`config.mk`:
```
export PLATFORM = asap7
export DESIGN_NAME = center_derivative
export DESIGN_NICKNAME = d
export VERILOG_FILES = /design/src/rtl/center_derivative.sv
export SDC_FILE = /design/constraint.sdc
export NUM_CORES = 1
export LEC_CHECK = 0
export BUFFER_PORTS_ARGS = -buffer_cell BUFx2_ASAP7_75t_R
export CAP_MARGIN = 0
export CORE_MARGIN = 2
export CORE_UTILIZATION = 41
export CORNER = WC
export CTS_CLUSTER_DIAMETER = 30
export CTS_CLUSTER_SIZE = 20
export DETAILED_ROUTE_END_ITERATION = 16
export GPL_ROUTABILITY_DRIVEN = 0
export PLACE_DENSITY_LB_ADDON = 0.3
export SLEW_MARGIN = 25
export SYNTH_ARGS = -nofsm -noshare
export SYNTH_HDL_FRONTEND = slang
export SYNTH_SLANG_ARGS = --single-unit
```
`constraint.sdc`:
```
# times in ps, capacitances in fF
create_clock -name clk -period 790 [get_ports clk]
set_input_delay 39.5 -clock clk [delete_from_list [all_inputs] [get_ports clk]]
set_output_delay 39.5 -clock clk [all_outputs]
set_load 5 [all_outputs]
```
`src/rtl/center_derivative.sv`:
```
// Streaming central-difference estimator: y = x[n] - x[n-2] (optionally halved),
// registered with one cycle of latency and a two-sample warm-up after reset.
module center_derivative #(
    parameter int Nbits = 8,
    parameter bit HALF  = 1'b0
) (
    input  logic                    clk,
    input  logic                    rst,
    input  logic                    in_valid,
    input  logic [Nbits-1:0]        IN_center_der,
    output logic                    out_valid,
    output logic signed [Nbits:0]   out_center_der
);

    logic [Nbits-1:0]      x1, x2;
    logic [1:0]            fill;
    logic signed [Nbits:0] diff;
    logic signed [Nbits:0] res;

    // Zero-extended operands keep the difference inside Nbits+1 signed bits.
    assign diff = $signed({1'b0, IN_center_der}) - $signed({1'b0, x2});
    assign res  = HALF ? (diff >>> 1) : diff;

    always_ff @(posedge clk) begin
        if (rst) begin
            x1             <= '0;
            x2             <= '0;
            fill           <= '0;
            out_valid      <= 1'b0;
            out_center_der <= '0;
        end else begin
            out_valid <= 1'b0;
            if (in_valid) begin
                x2 <= x1;
                x1 <= IN_center_der;
                if (fill != 2'd2)
                    fill <= fill + 2'd1;
                // Result only once x2 holds a real sample; output holds otherwise.
                if (fill == 2'd2) begin
                    out_valid      <= 1'b1;
                    out_center_der <= res;
                end
            end
        end
    end

endmodule

```
`asap7_excerpts/config.mk`:
```
# Some lines of asap7/config.mk
# A value set with ?= is a default, which the design's own settings replace.
export DONT_USE_CELLS          = *x1p*_ASAP7* *xp*_ASAP7*
export DONT_USE_CELLS          += SDF* ICG*
export PLACE_DENSITY ?= 0.60
export MIN_ROUTING_LAYER       ?= M2
export MIN_CLK_ROUTING_LAYER   ?= M4
export MAX_ROUTING_LAYER       ?= M7
```
`asap7_excerpts/tech.lef`:
```
# Some lines of asap7/lef/asap7_tech_1x_201209.lef
LAYER M2
  TYPE ROUTING ;
  DIRECTION HORIZONTAL ;
  WIDTH 0.018 ;
  PITCH 0.045 0.036 ;
END M2
LAYER M3
  TYPE ROUTING ;
  DIRECTION VERTICAL ;
  PITCH 0.036 ;
  WIDTH 0.018 ;
END M3
LAYER M4
  TYPE ROUTING ;
  DIRECTION HORIZONTAL ;
  PITCH 0.048 ;
  WIDTH 0.024 ;
END M4
LAYER M5
  TYPE ROUTING ;
  DIRECTION VERTICAL ;
  PITCH 0.048 ;
  WIDTH 0.024 ;
END M5
LAYER M6
  TYPE ROUTING ;
  DIRECTION HORIZONTAL ;
  PITCH 0.064 ;
  WIDTH 0.032 ;
END M6
LAYER M7
  TYPE ROUTING ;
  DIRECTION VERTICAL ;
  PITCH 0.064 ;
  WIDTH 0.032 ;
  TYPE ROUTING ;
  DIRECTION VERTICAL ;
END M7
# Some lines of asap7/lef/asap7sc7p5t_28_R_1x_220121a.lef
SITE asap7sc7p5t
  CLASS CORE ;
  SIZE 0.054 BY 0.270 ;
END asap7sc7p5t
```
`asap7_excerpts/setRC.tcl`:
```
# Some lines of asap7/setRC.tcl
# Resistance in kohm and capacitance in fF, per um of wire. Final timing uses extracted values instead.
set_layer_rc -layer M2 -resistance 4.62311E-02 -capacitance 1.84542E-01
set_layer_rc -layer M3 -resistance 3.63251E-02 -capacitance 1.53955E-01
set_layer_rc -layer M4 -resistance 2.03083E-02 -capacitance 1.89434E-01
set_layer_rc -layer M5 -resistance 1.93005E-02 -capacitance 1.71593E-01
set_layer_rc -layer M6 -resistance 1.18619E-02 -capacitance 1.76146E-01
set_layer_rc -layer M7 -resistance 1.25311E-02 -capacitance 1.47030E-01
set_wire_rc -signal -resistance 3.23151E-02 -capacitance 1.73323E-01
set_wire_rc -clock -resistance 5.13971E-02 -capacitance 1.44549E-01
```
`asap7_excerpts/cells.lib`:
```
/* Parts of the Liberty data used for synthesis and timing (excerpt, values as in the source).
   Cells: for some kinds of gate, the type with the most total area after synthesis of the first
   run. It also covers part of the worst setup path after layout of the first run. Some of that
   path's arcs have their delay table, with only the index points near the path's slews and loads.
   Where several tables fit an arc's edges, the slowest sets its delay; tables that set no delay on
   this path are left out. Units and nominal conditions, the same in each file, are given once.
   Everything else is left out. */
/* asap7/lib/NLDM/asap7sc7p5t_AO_RVT_SS_nldm_211120.lib.gz */
library (asap7sc7p5t_AO_RVT_SS_nldm_211120) {
  delay_model : table_lookup;
  capacitive_load_unit (1,ff);
  leakage_power_unit : "1pW";
  time_unit : "1ps";
  voltage_unit : "1V";
  nom_temperature : 100;
  nom_voltage : 0.63;
  operating_conditions (PVT_0P63V_100C) {
    process : 1;
    temperature : 100;
    voltage : 0.63;
  }
  lu_table_template (delay_template_7x7_x1) {
    variable_1 : input_net_transition;
    variable_2 : total_output_net_capacitance;
  }
  cell (AO21x1_ASAP7_75t_R) {
    area : 0.08748;
    pin (Y) {
      direction : output;
      function : "(A1 * A2) + (B)";
      timing () {
        related_pin : "B";
        timing_sense : positive_unate;
        timing_type : combinational;
        when : "(!A1 * A2)";
        cell_fall (delay_template_7x7_x1) {
          index_1 ("40, 80");
          index_2 ("0.72, 1.44");
          values ( \
            "39.6074, 44.2429", \
            "46.4002, 51.3717" \
          );
        }
      }
    }
    pin (A1) {
      direction : input;
      capacitance : 0.514506;
    }
    pin (A2) {
      direction : input;
      capacitance : 0.528252;
    }
    pin (B) {
      direction : input;
      capacitance : 0.529141;
    }
  }
}
/* asap7/lib/NLDM/asap7sc7p5t_INVBUF_RVT_SS_nldm_220122.lib.gz */
library (asap7sc7p5t_INVBUF_RVT_SS_nldm_211120) {
  cell (BUFx2_ASAP7_75t_R) {
    area : 0.0729;
    leakage_power () {
      value : 1885.9;
    }
    pin (Y) {
      direction : output;
      function : "A";
    }
    pin (A) {
      direction : input;
      capacitance : 0.5065;
    }
  }
}
/* asap7/lib/NLDM/asap7sc7p5t_OA_RVT_SS_nldm_211120.lib.gz */
library (asap7sc7p5t_OA_RVT_SS_nldm_211120) {
  cell (OA211x2_ASAP7_75t_R) {
    area : 0.11664;
    leakage_power () {
      value : 2244.72;
    }
    pin (Y) {
      direction : output;
      function : "(A1 * B * C) + (A2 * B * C)";
    }
    pin (A1) {
      direction : input;
      capacitance : 0.452518;
    }
    pin (A2) {
      direction : input;
      capacitance : 0.481403;
    }
    pin (B) {
      direction : input;
      capacitance : 0.364942;
    }
    pin (C) {
      direction : input;
      capacitance : 0.375156;
    }
  }
}
/* asap7/lib/NLDM/asap7sc7p5t_SEQ_RVT_SS_nldm_220123.lib */
library (asap7sc7p5t_SEQ_RVT_SS_nldm_220123) {
  lu_table_template (delay_template_7x7) {
    variable_1 : input_net_transition;
    variable_2 : total_output_net_capacitance;
  }
  cell (DFFHQNx1_ASAP7_75t_R) {
    area : 0.2916;
    leakage_power () {
      value : 3148.24;
    }
    pin (QN) {
      direction : output;
      function : "IQN";
      timing () {
        related_pin : "CLK";
        timing_sense : non_unate;
        timing_type : rising_edge;
        cell_fall (delay_template_7x7) {
          index_1 ("40, 80");
          index_2 ("1.44, 2.88, 5.76");
          values ( \
            "89.5065, 102.591, 121.647", \
            "100.137, 113.216, 132.27" \
          );
        }
      }
    }
    pin (CLK) {
      direction : input;
      capacitance : 0.446638;
    }
    pin (D) {
      direction : input;
      capacitance : 0.524726;
    }
    ff (IQN,IQNN) {
      clocked_on : "CLK";
      next_state : "!D";
    }
  }
}
/* asap7/lib/NLDM/asap7sc7p5t_SIMPLE_RVT_SS_nldm_211120.lib.gz */
library (asap7sc7p5t_SIMPLE_RVT_SS_nldm_211120) {
  lu_table_template (delay_template_7x7_x1) {
    variable_1 : input_net_transition;
    variable_2 : total_output_net_capacitance;
  }
  cell (FAx1_ASAP7_75t_R) {
    area : 0.20412;
    pin (CON) {
      direction : output;
      function : "(!A * !B) + (!A * !CI) + (!B * !CI)";
      timing () {
        related_pin : "CI";
        timing_sense : negative_unate;
        timing_type : combinational;
        when : "(A * !B)";
        cell_fall (delay_template_7x7_x1) {
          index_1 ("20, 40, 80, 160");
          index_2 ("1.44, 2.88, 5.76");
          values ( \
            "31.3667, 44.2687, 69.6948", \
            "38.2585, 50.8605, 76.6521", \
            "50.4605, 65.0699, 90.5809", \
            "67.4817, 86.9333, 118.223" \
          );
        }
      }
    }
    pin (SN) {
      direction : output;
      function : "(A * B * !CI) + (A * !B * CI) + (!A * B * CI) + (!A * !B * !CI)";
    }
    pin (A) {
      direction : input;
      capacitance : 1.68142;
    }
    pin (B) {
      direction : input;
      capacitance : 1.83977;
    }
    pin (CI) {
      direction : input;
      capacitance : 1.3961;
    }
  }
  cell (NAND2x1_ASAP7_75t_R) {
    area : 0.08748;
    leakage_power () {
      value : 1019.9;
    }
    pin (Y) {
      direction : output;
      function : "(!A) + (!B)";
    }
    pin (A) {
      direction : input;
      capacitance : 0.924899;
    }
    pin (B) {
      direction : input;
      capacitance : 0.924444;
    }
  }
  cell (NOR2x1_ASAP7_75t_R) {
    area : 0.08748;
    pin (Y) {
      direction : output;
      function : "(!A * !B)";
      timing () {
        related_pin : "B";
        timing_sense : negative_unate;
        timing_type : combinational;
        cell_rise (delay_template_7x7_x1) {
          index_1 ("20, 40, 80");
          index_2 ("1.44, 2.88, 5.76");
          values ( \
            "21.2471, 30.6211, 48.9933", \
            "26.8619, 36.9603, 55.316", \
            "33.7926, 47.462, 68.3238" \
          );
        }
      }
    }
    pin (A) {
      direction : input;
      capacitance : 0.940205;
    }
    pin (B) {
      direction : input;
      capacitance : 0.955654;
    }
  }
  cell (XNOR2x1_ASAP7_75t_R) {
    area : 0.17496;
    leakage_power () {
      value : 3323.63;
    }
    pin (Y) {
      direction : output;
      function : "(A * B) + (!A * !B)";
    }
    pin (A) {
      direction : input;
      capacitance : 1.3931;
    }
    pin (B) {
      direction : input;
      capacitance : 1.40192;
    }
  }
}
```
Use of the excerpt's cells after synthesis of the first run

Instances and area:

| library cell     | number | total area (um2) |
|---|---|---|
| DFFHQNx1         | 28     | 8.165 |
| OA211x2          | 24     | 2.799 |
| BUFx2            | 28     | 2.041 |
| NAND2x1          | 21     | 1.837 |
| XNOR2x1          | 7      | 1.225 |
| AO21x1           | 3      | 0.262 |
| NOR2x1           | 3      | 0.262 |
| FAx1             | 1      | 0.204 |
| other types (22) | 66     | 6.065 |
| total            | 181    | 22.861 |

Slew, load and delay along the final worst setup path of the first run

Extracted parasitics: loads include the wires, and delays are computed at the effective capacitance, not at the whole load.

Path type: reg2reg
Clock arrival at the launching flip-flop: 78.7 ps

Arc by arc:

| library cell | pins      | edge in and out | input wire delay (ps) | slew at the input (ps) | load capacitance (fF) | arc delay (ps) |
|---|---|---|---|---|---|---|
| DFFHQNx1     | CLK to QN | rise to fall    | 0.0                   | 76.5                   | 2.80                  | 111.4 |
| NOR2x1       | B to Y    | fall to rise    | 0.2                   | 54.4                   | 2.11                  | 34.6 |
| FAx1         | CI to CON | rise to fall    | 0.2                   | 46.2                   | 1.49                  | 40.6 |
| AO21x1       | B to Y    | fall to fall    | 0.1                   | 50.9                   | 1.14                  | 44.2 |
| AO221x1      | B1 to Y   | fall to fall    | 0.1                   | 20.4                   | 1.00                  | 47.0 |
| NAND2x1      | A to Y    | fall to rise    | 0.1                   | 22.7                   | 2.37                  | 32.1 |
| OR3x1        | C to Y    | rise to rise    | 0.4                   | 45.2                   | 0.59                  | 32.2 |
| AND3x1       | A to Y    | rise to rise    | 0.0                   | 16.6                   | 0.67                  | 35.0 |

Arrival: 456.8 ps
Data required time: 848.3 ps
Path slack: 391.5 ps

==> results of run 1 <==
-- synthesized netlist by cell type --
library cell  count  share of area, %
XNOR2x1           7               5.4
NAND3x1           1              0.70
NAND2x1          21               8.0
OA22x2            1              0.64
AO22x1            4               2.3
OR3x1             6               2.3
AO21x1            3               1.1
OAI22x1           1              0.64
OA222x2           1              0.77
AND3x1            5               1.9
NOR3x1            1              0.70
DFFHQNx1         28                36
OA21x2            2              0.89
BUFx6f            2               1.3
AO221x1           1              0.64
AOI22x1           1              0.64
BUFx2            28               8.9
NOR2x1            3               1.1
FAx1              1              0.89
AOI21x1           1              0.51
OR4x1             2              0.89
XNOR2x2           4               2.8
OAI21x1           2               1.0
AO32x1            1              0.51
INVx3             1              0.32
INVx1            22               4.2
OR2x2             3               1.1
MAJx2             1              0.57
AND2x2            3               1.1
OA211x2          24                12
-- per-layer routing --
| layer | vias up | GRT usage, % | routed length (um) |
|---|---|---|---|
| M7 | - | 0 | 0 |
| M6 | 0 | 0 | 0 |
| M5 | 0 | 0.859 | 10 |
| M4 | 10 | 1.58 | 28 |
| M3 | 67 | 5.64 | 150 |
| M2 | 742 | 7.88 | 162 |
| M1 | 569 | - | - |
-- state kept, by name, indices dropped and copies added (netlist names) --
| name | cells |
|---|---|
| out_center_der | 9 |
| x1 | 8 |
| out_valid | 1 |
| fill | 2 |
| x2 | 8 |
-- cell families (layout without fill, tap and decap cells) --
logic type / count (synthesis) / in the layout / share of synthesized area [%]
fa+ha+maj: 2 / 2 / 1.47
simple gates: 45 / 45 / 18.0
flops: 28 / 28 / 35.7
compound gates: 42 / 42 / 21.9
xor+xnor: 11 / 11 / 8.16
buf+inv: 53 / 50 / 14.7
-- power by group through the flow --
stage / logic (W) / registers (W) / clock network [W]
2_1_floorplan: 0.0000142 / 0.0000381 / 0
3_3_place_gp: 0.0000148 / 0.0000382 / 0
3_5_place_dp: 0.0000149 / 0.0000383 / 0
4_1_cts: 0.0000151 / 0.0000370 / 0.0000139
5_1_grt: 0.0000160 / 0.0000372 / 0.0000146
6_report: 0.0000152 / 0.0000370 / 0.0000137
-- layout by cell type (no fill, tap or decap), types with 2 or more instances in the layout --
cell and count:
OA211x2 24, OA21x2 2, OR3x1 6, OR2x2 3, AND2x2 3, NAND2x1 21
AO22x1 4, OR4x1 2, XNOR2x1 7, AND3x1 5, INVx1 22, XNOR2x2 4
INVx3 2, DFFHQNx1 28, OAI21x1 2, NOR2x1 3, BUFx2 24, AO21x1 3
-- critical path, delay by kind of cell (launching register included) --
family          cells  cell delay [ps]
compound gates      2               91
simple gates        4              134
fa+ha+maj           1               41
flops               1              111
-- path summary, 6_finish.rpt --
check	start	end	slack [ps]
worst max-delay path	x2[0]	out_center_der[6]	392
worst max register to register	x2[0]	out_center_der[6]	392
worst min register to register	out_center_der[7]	out_center_der[7]	97
worst min-delay path	IN_center_der[1]	x1[1]	3
-- through the flow --
step | area (um^2) | instances
final | 24.2 | 232
after global routing | 24.2 | 232
after CTS | 23.9 | 230
after detailed placement | 23.6 | 225
after global placement | 23.6 | 225
after floorplan | 22.9 | 181
-- cell type report --
| type | instances | area (um^2) |
|---|---|---|
| clock buffer | 3 | 0.219 |
| clock inverter | 1 | 0.0729 |
| fill | 282 | 29.7 |
| inverter | 23 | 1.04 |
| multi-input combinational | 100 | 11.3 |
| sequential | 28 | 8.16 |
| tap | 54 | 1.57 |
| timing repair buffer | 23 | 1.79 |
-- timing repair --
action	4_1_cts	5_1_grt
resized for setup	0	0
hold endpoints to repair	1	0
hold buffers	1	0
==> results.md, run 1 <==
* Status: finished, final reports clean
* Critical Path Max Stage Delay at approximately 110 ps
* Sw frac at a little under 30%
* RSZ-0062 raised after global routing: false
* Setup TNS at 0 ps
* Die H at approximately 11 um
* Gr usage total at between 3 and 4%
* Register area share after synthesis at a little over a third
* # rows at 27
* Leakage Power at between 200 and 300 nW
* Synth Register Bits at 28
* Total power at around 0.000066 W
* TritonCTS Buffers at 3
* Syn_area_per_cell at approximately 0.13 um^2
* Slew headroom at approximately 58%
* P_sw at roughly 0.000019 W
* Diodes inserted at 0
* Worst slack, placed at approximately 390 ps
* Postcts setup bufs at 0
* Worst r2r path cells at 7
* Critical path startpoint category: flop
* Final Util at between 40% and 50%
* DRC violations left at 0
* Clock skew after layout at between 8 and 9 ps
* Combinational power share at between 20% and 30%
* First-pass GRT wire length at between 500 and 600 um
* Final Hold Fails at 0
* Pwr Density at around 2700 mW/mm^2
* Via count at between 1000 and 1500
* Nets at around 190
* Routed Antenna Nets at 0
* Remaining global-route overflow at 0
* Sink Count at 28
* Worst Path Max Fanout at 4
* Clock power share at 20.8%
* Hold WS at 3.38 ps
* Drt via density at 5.98
* Ports at 21
* Clk Tree Root Cell: BUFx2
* Crit path setup slack, layout at 392 ps
* Die width at roughly 11 um
* Final HPWL DP at 273 um
* Final setup fails at 0
* Clock Path Buffers at 2
* Area of the core at approximately 54 um^2
* Die area at 131 um^2
* Htree depth at 1
* IO Port Bufs at 20
* Max-Cap Viols at 0
* YS warnings at 1
* Final wirelength at about 350 um
* Drt wl/cell at 1.52 um
* CTS tree: done
* Final Max Tran Viols at 0
* Pre-Repair DR Iteration Count at 4
* Share of post-route cells with drive strength above 1 at a little under two fifths
* Internal power at between 0.00004 and 0.00005 W
* Vias in the first global route at around 1200
* Critical path class: reg2reg
* Initial cell density of the core at about 42%
* Least-Margin Pin Slew at ~130 ps
* Max VDD drop at just over 0.8 mV
* Crit path DAT at approximately 460 ps
* Later-pin clock latency in the skew report at ~80 ps
* Fin crit share at between 50% and 60%
* Required time at the worst-slack endpoint at 848 ps
* Largest net degree at the start of global routing at 29
* CP max-delay cell: DFFHQNx1
* Worst Hold Depth at 2
* Reg power frac at between 50% and 60%
* Fin crit period at about 400 ps
* Mapped Area at 22.9 um^2
* Netlist cell types at 30
* Initial DRC Count at 88
* Synthesized instance count at about 180
* Worst hold-check path type: in2reg
* Highest Clock Rate at roughly 2500 MHz
* Syn nets at roughly 190
* Critical path endpoint category: flop
* Reg clk slew, reported paths at between 70 and 80 ps
* Layout Area Growth over Synthesis at 5.81%
* Critical path cell sequence: NOR2x1 -> FAx1 -> AO21x1 -> AO221x1 -> NAND2x1 -> OR3x1 -> AND3x1
Power figures use the tool's default switching activity.
==> run 2, diff against run 1 <==
- ABC_AREA: default -> 1
- clock period: 790 -> 320 ps (I/O delays scaled with it)
==> run 2 against run 1 <==
Compared with the run above:
- the flow now finishes with violations (setup timing)
- count of clock-buffer cells in the layout unchanged
- register-to-register slack worse by 400 ps
- cell count up 19%
- setup slack worse by 400 ps
- combinational power rose to 3.3 times the previous value
- largest cell class unchanged
- first-iteration DRC count down 70%
- cell area up 14%
- clock skew up 0.69 ps
==> results.md, run 2 <==
* Diodes inserted at 0
* DRC violations left at 0
* Final Cell Area at 27.5 um^2
* Reg with most FFs: out_center_der
* Netlist cell types at 26
* IO Port Bufs at 20
* Fin crit period at 330 ps
* # rows at 27
* Least-Margin Pin Slew at approximately 140 ps
* RSZ-0062 raised after global routing: true
* Layout Area Growth over Synthesis at 20.1%
* Gr usage total at 3.75%
* Die width at 11.5 um
* Later-pin clock latency in the skew report at around 79 ps
* Area leader, netlist: DFFHQNx1
* Share of post-route cells with drive strength above 1 at ~42%
* Failing checks: setup timing
* Final Hold Fails at 0
* Count leader, synth: DFFHQNx1
* Largest net degree at the start of global routing at 26
* Max VDD drop at between 1.5 and 2 mV
* Critical path endpoint category: flop
* Top Registers: out_center_der (9), x1 (8), x2 (8)
* Final wirelength at 382 um
* Post-synth top cells: DFFHQNx1, AOI21x1, NAND2x1
* Highest Clock Rate at between 3000 and 4000 MHz
* Htree depth at 1
* Mapped Area at about 23 um^2
* Nets at 235
* Internal power at around 0.00012 W
* Reg clk slew, reported paths at around 78 ps
* Vias in the first global route at between 1500 and 2000
* Most common cell after layout, fill and taps aside: BUFx2
* Main area contributors after synthesis: DFFHQNx1, AOI21x1, NAND2x1
* Pre-Repair DR Iteration Count at 3
* TritonCTS Buffers at 3
* Yosys top cell area share at approximately 36%
* Most frequent cells in the layout: BUFx2, DFFHQNx1, AOI21x1, NAND2x1, INVx1
* Clock skew after layout at a little over 9 ps
* Clk Tree Root Cell: BUFx2
* Reg power frac at ~52%
* Syn nets at just under 200
* Via count at 1524
* Final HPWL DP at 310 um
* P_sw at ~0.000055 W
* Max-Cap Viols at 0
* Synth Register Bits at 28
* Drt via density at between 5 and 6
* Setup TNS at -20.5 ps
* Synth Flop Type: DFFHQNx1
* Required time at the worst-slack endpoint at around 380 ps
* Critical path class: reg2reg
* Initial DRC Count at 26
* Ports at 21
* Area of the core at roughly 54 um^2
* Status: complete, but fails checks
* Routed Antenna Nets at 0
* Pwr Density at about 6300 mW/mm^2
* Hold WS at ~3.9 ps
* Clock power share at 19.3%
* Synthesized instance count at 181
* Syn_area_per_cell at 0.127 um^2
* Slew headroom at 55.5%
* Post-DP Area at approximately 26 um^2
* First-pass GRT wire length at between 600 and 700 um
* Leakage Power at between 300 and 400 nW
* Sink Count at 28
* Sw frac at about a third
* CTS tree: done
* YS warnings at 1
* Total power at between 0.00015 and 0.0002 W
* Fin crit share at 103%
* Remaining global-route overflow at 0
* Max reg flops at 9
* Worst Path Max Fanout at 3
* Final setup fails at 3
* Clock Path Buffers at 2
* Async SR Flop Fraction at 0%
* Die area at ~130 um^2
* Worst Hold Depth at 4
* Worst r2r path cells at 7
* Initial cell density of the core at between 40 and 50%
* Worst hold-check path type: in2reg
* Crit path DAT at just under 400 ps
* Drt wl/cell at ~1.4 um
* Crit path setup slack, layout at -9.80 ps
* Register area share after synthesis at between 30% and 40%
* Critical path startpoint category: flop
* Final Max Tran Viols at 0
* Die H at about 11 um
* Combinational power share at between 20% and 30%
run 2: logic make-up (layout without fill, tap and decap cells):
| logic type | Yosys count | after routing | synth area share, % |
|---|---|---|---|
| xor+xnor | 10 | 10 | 7.13 |
| fa+ha+maj | 1 | 1 | 0.891 |
| compound gates | 62 | 62 | 29.3 |
| simple gates | 42 | 42 | 17.4 |
| buf+inv | 38 | 79 | 9.61 |
| flops | 28 | 28 | 35.6 |
run 2: power by group through the flow:
stage	sequential [W]	combinational, W	clock [W]
2_1_floorplan	0.0000940	0.0000389	0
3_3_place_gp	0.0000935	0.0000470	0
3_5_place_dp	0.0000937	0.0000476	0
4_1_cts	0.0000905	0.0000502	0.0000347
5_1_grt	0.0000908	0.0000536	0.0000366
6_report	0.0000904	0.0000506	0.0000336
run 2: final timing paths:
check        start                 to  slack, ps
min reg2reg  x1[5]              x2[5]         77
max          x2[0]  out_center_der[6]        -10
max reg2reg  x2[0]  out_center_der[6]        -10
min            rst          out_valid          4
run 2: critical path: stages (launching register included):
cell	delay [ps]
DFFHQNx1	101
NOR2x1	27
FAx1	48
NAND3x1	36
BUFx2	40
AOI21x1	19
AOI21x1	18
AOI21x1	19
run 2: cell type report:
cell class	instances	area, um^2
Multi-Input combinational cell	115	12.5
Clock inverter	1	0.0729
Fill cell	304	26.4
Sequential cell	28	8.16
Inverter	24	1.18
Timing Repair Buffer	51	3.76
Clock buffer	3	0.219
Tap cell	54	1.57
run 2: what timing repair did:
action                                  in CTS  in global routing
pin swaps                                    2                  3
endpoints found under the setup margin       4                  5
hold buffers                                13                  0
hold endpoints to repair                    16                  0
resized for setup                            1                  2
setup buffers                                1                  3
run 2: per-stage QoR:
stage | std cells | utilization (%) | worst slack, ps
finish | 276 | 51.0 | -9.80
global route | 276 | 51.0 | -26.8
CTS | 273 | 50.6 | -14.7
detailed placement | 255 | 48.1 | -1.26
global placement | 255 | 48.1 | 7.43
floorplan | 181 | - | -10.4
run 2: routing by layer:
layer / GRT usage (%) / wire length (um) / vias up
M6: 0 / 0 / 0
M3: 7.84 / 195 / 47
M1: - / - / 659
M7: 0 / 0 / -
M5: 1.53 / 14 / 0
M2: 7.91 / 153 / 803
M4: 0.806 / 20 / 15
==> run 3, diff against run 2 <==
- CTS_BUF_LIST: default -> BUFx8_ASAP7_75t_R
==> run 3 against run 2 <==
Compared with the run above:
- the flow now finishes without violations
- first-iteration DRC count decreased by 7.7%
- sequential power is 0.4% higher
- fmax rose by 3.5%
- global-route usage is 0.057 points lower
==> results.md, run 3 (synthesis gave the netlist of run 2 again) <==
* Drt wl/cell at approximately 1.4 um
* Critical path class: reg2reg
* CP max-delay cell: DFFHQNx1
* DRT M2 WL at about 150 um
* Max VDD drop at 2.19 mV
* Reg clk slew, reported paths at around 28 ps
* RR Startpoint: x2[5]
* Fin crit share at 99.6%
* Die width at ~11 um
* Critical path cell sequence: NAND2x1 -> OAI21x1 -> AOI21x1 -> INVx2 -> NAND2x1 -> OAI21x1 -> AOI21x1
* Die area at between 100 and 150 um^2
* Most common cell after layout, fill and taps aside: BUFx2
* Slew headroom at between 50% and 60%
* Worst Hold Depth at 2
* Clk Tree Root Cell: BUFx8
* Critical path endpoint category: flop
* Routed wl M3 at ~180 um
* Remaining global-route overflow at 0
* Share of post-route cells with drive strength above 1 at between 30 and 40%
* Nets at between 200 and 250
* Internal power at about 0.00014 W
* P_sw at about 0.000056 W
* Most frequent cells in the layout: BUFx2, DFFHQNx1, AOI21x1, NAND2x1, INVx1
* Reg with most FFs: out_center_der
* CP bufs+invs at 1
* Clock Path Buffers at 2
* Post-Layout Cell Count at 263
* DR top layer: M5
* TritonCTS Buffers at 3
* Max-Cap Viols at 0
* CTS tree: done
* Critical path startpoint category: flop
* Worst r2r path cells at 7
* IO Port Bufs at 20
* Final Util at about half
* Combinational power share at ~25%
* Hold Path Sink: x1[7]
* Register Area at about 8.2 um^2
* Clock skew after layout at roughly 3.3 ps
* Sw frac at 29.2%
* Fin crit period at approximately 320 ps
* DP Cell Count at around 260
* Routed Antenna Nets at 0
* Vias in the first global route at 1505
* RR Endpoint: out_center_der[8]
* Area of the core at between 50 and 60 um^2
* Leakage Power at approximately 300 nW
* Post-DP Area at between 20 and 30 um^2
* Worst hold-check path type: in2reg
* Worst Path Max Fanout at 4
* RSZ-0062 raised after global routing: true
* Later-pin clock latency in the skew report at 67 ps
* DRC violations left at 0
* Via count at between 1000 and 1500
* Reg power frac at between 40 and 50%
* Routed wl M4 at between 20 and 25 um
* Ports at 21
* Final Cell Area at between 20 and 30 um^2
* Layout Area Growth over Synthesis at 17.2%
* Sink Count at 28
* Clock power share at 27.2%
* Final setup fails at 0
* Pre-Repair DR Iteration Count at 4
* Final Hold Fails at 0
* Status: finished, final reports clean
* Flop-to-flop setup slack at around 1.3 ps
* Area of the multi-input gates at ~13 um^2
* Final Max Tran Viols at 0
* Top Registers: out_center_der (9), x1 (8), x2 (8)
* Highest Clock Rate at around 3100 MHz
* Required time at the worst-slack endpoint at between 300 and 400 ps
* # rows at 27
* Least-Margin Pin Slew at roughly 140 ps
* Initial cell density of the core at a little over two fifths
* Crit path DAT at approximately 370 ps
* Die H at between 10 and 15 um
* Cell family with most CP delay: compound AO/OA/AOI/OAI gates
* Htree depth at 1
* Total power at approximately 0.00019 W
* Largest net degree at the start of global routing at 26
* Final wirelength at 378 um
* Final-layout fill cell count at 296
* Gr usage total at ~3.7%
* Critical Path Max Stage Delay at about 110 ps
* Drt via density at between 5 and 6
* Diodes inserted at 0
* Hold_sp: IN_center_der[7]
* First-pass GRT wire length at between 600 and 700 um
* Crit path launch: x2[5]
* Initial DRC Count at 24
* Max reg flops at 9
* Pwr Density at between 7000 and 8000 mW/mm^2
* Final HPWL DP at between 300 and 400 um
-- run 3: cell count changes in the layout (fill, tap and decap cells not counted), sizes merged --
| cell | change |
|---|---|
| BUF | -13 |
-- run 3: layout make-up --
class                           count  share of cell area [%]
Clock buffer                        3                    1.96
Clock inverter                      1                   0.272
Inverter                           24                    4.40
Multi-Input combinational cell    115                    46.7
Sequential cell                    28                    30.4
Tap cell                           54                    5.87
Timing Repair Buffer               38                    10.4
-- run 3: layer usage --
layer | vias to the layer above | GRT usage (%)
M1 | 632 | -
M2 | 775 | 7.67
M3 | 50 | 7.39
M4 | 14 | 1.04
M5 | 0 | 1.84
M6 | 0 | 0
M7 | - | 0
-- run 3: metrics by stage --
stage | hold WS [ps] | setup slack [ps] | TNS (ps)
3_3_place_gp | 46.1 | 7.43 | 0
6_report | 3.14 | 1.34 | 0
4_1_cts | 3.18 | 0.538 | 0
5_1_grt | 2.06 | -12.4 | -24.0
2_1_floorplan | 29.2 | -10.4 | -24.3
3_5_place_dp | 46.5 | -1.26 | -2.00
-- run 3: worst register-to-register path, stage delays in order (launching register included) --
cell and delay [ps]:
DFFHQNx1 105, NAND2x1 43, OAI21x1 32, AOI21x1 36, INVx2 17, NAND2x1 29, OAI21x1 21, AOI21x1 18
-- run 3: power groups by stage --
| stage | combinational, W | clock [W] | sequential (W) |
|---|---|---|---|
| after floorplan | 0.0000389 | 0 | 0.0000940 |
| after global placement | 0.0000470 | 0 | 0.0000935 |
| after detailed placement | 0.0000476 | 0 | 0.0000937 |
| after CTS | 0.0000484 | 0.0000526 | 0.0000908 |
| after global routing | 0.0000510 | 0.0000550 | 0.0000910 |
| final | 0.0000482 | 0.0000520 | 0.0000908 |
-- run 3: repair_timing --
item	in CTS	in global routing
setup buffers	1	0
hold endpoints to repair	2	0
pin swaps	2	2
hold buffers	3	0
gates resized for setup	0	1
setup endpoints to repair	2	3
-- run 3: worst max path at each step --
| stage | endpoint | depth (start not counted) |
|---|---|---|
| after floorplan | out_center_der[8] | 7 |
| after detailed placement | out_center_der[6] | 7 |
| final | out_center_der[8] | 7 |
| after global routing | out_center_der[8] | 7 |
| after CTS | out_center_der[8] | 7 |
| after global placement | out_center_der[8] | 7 |
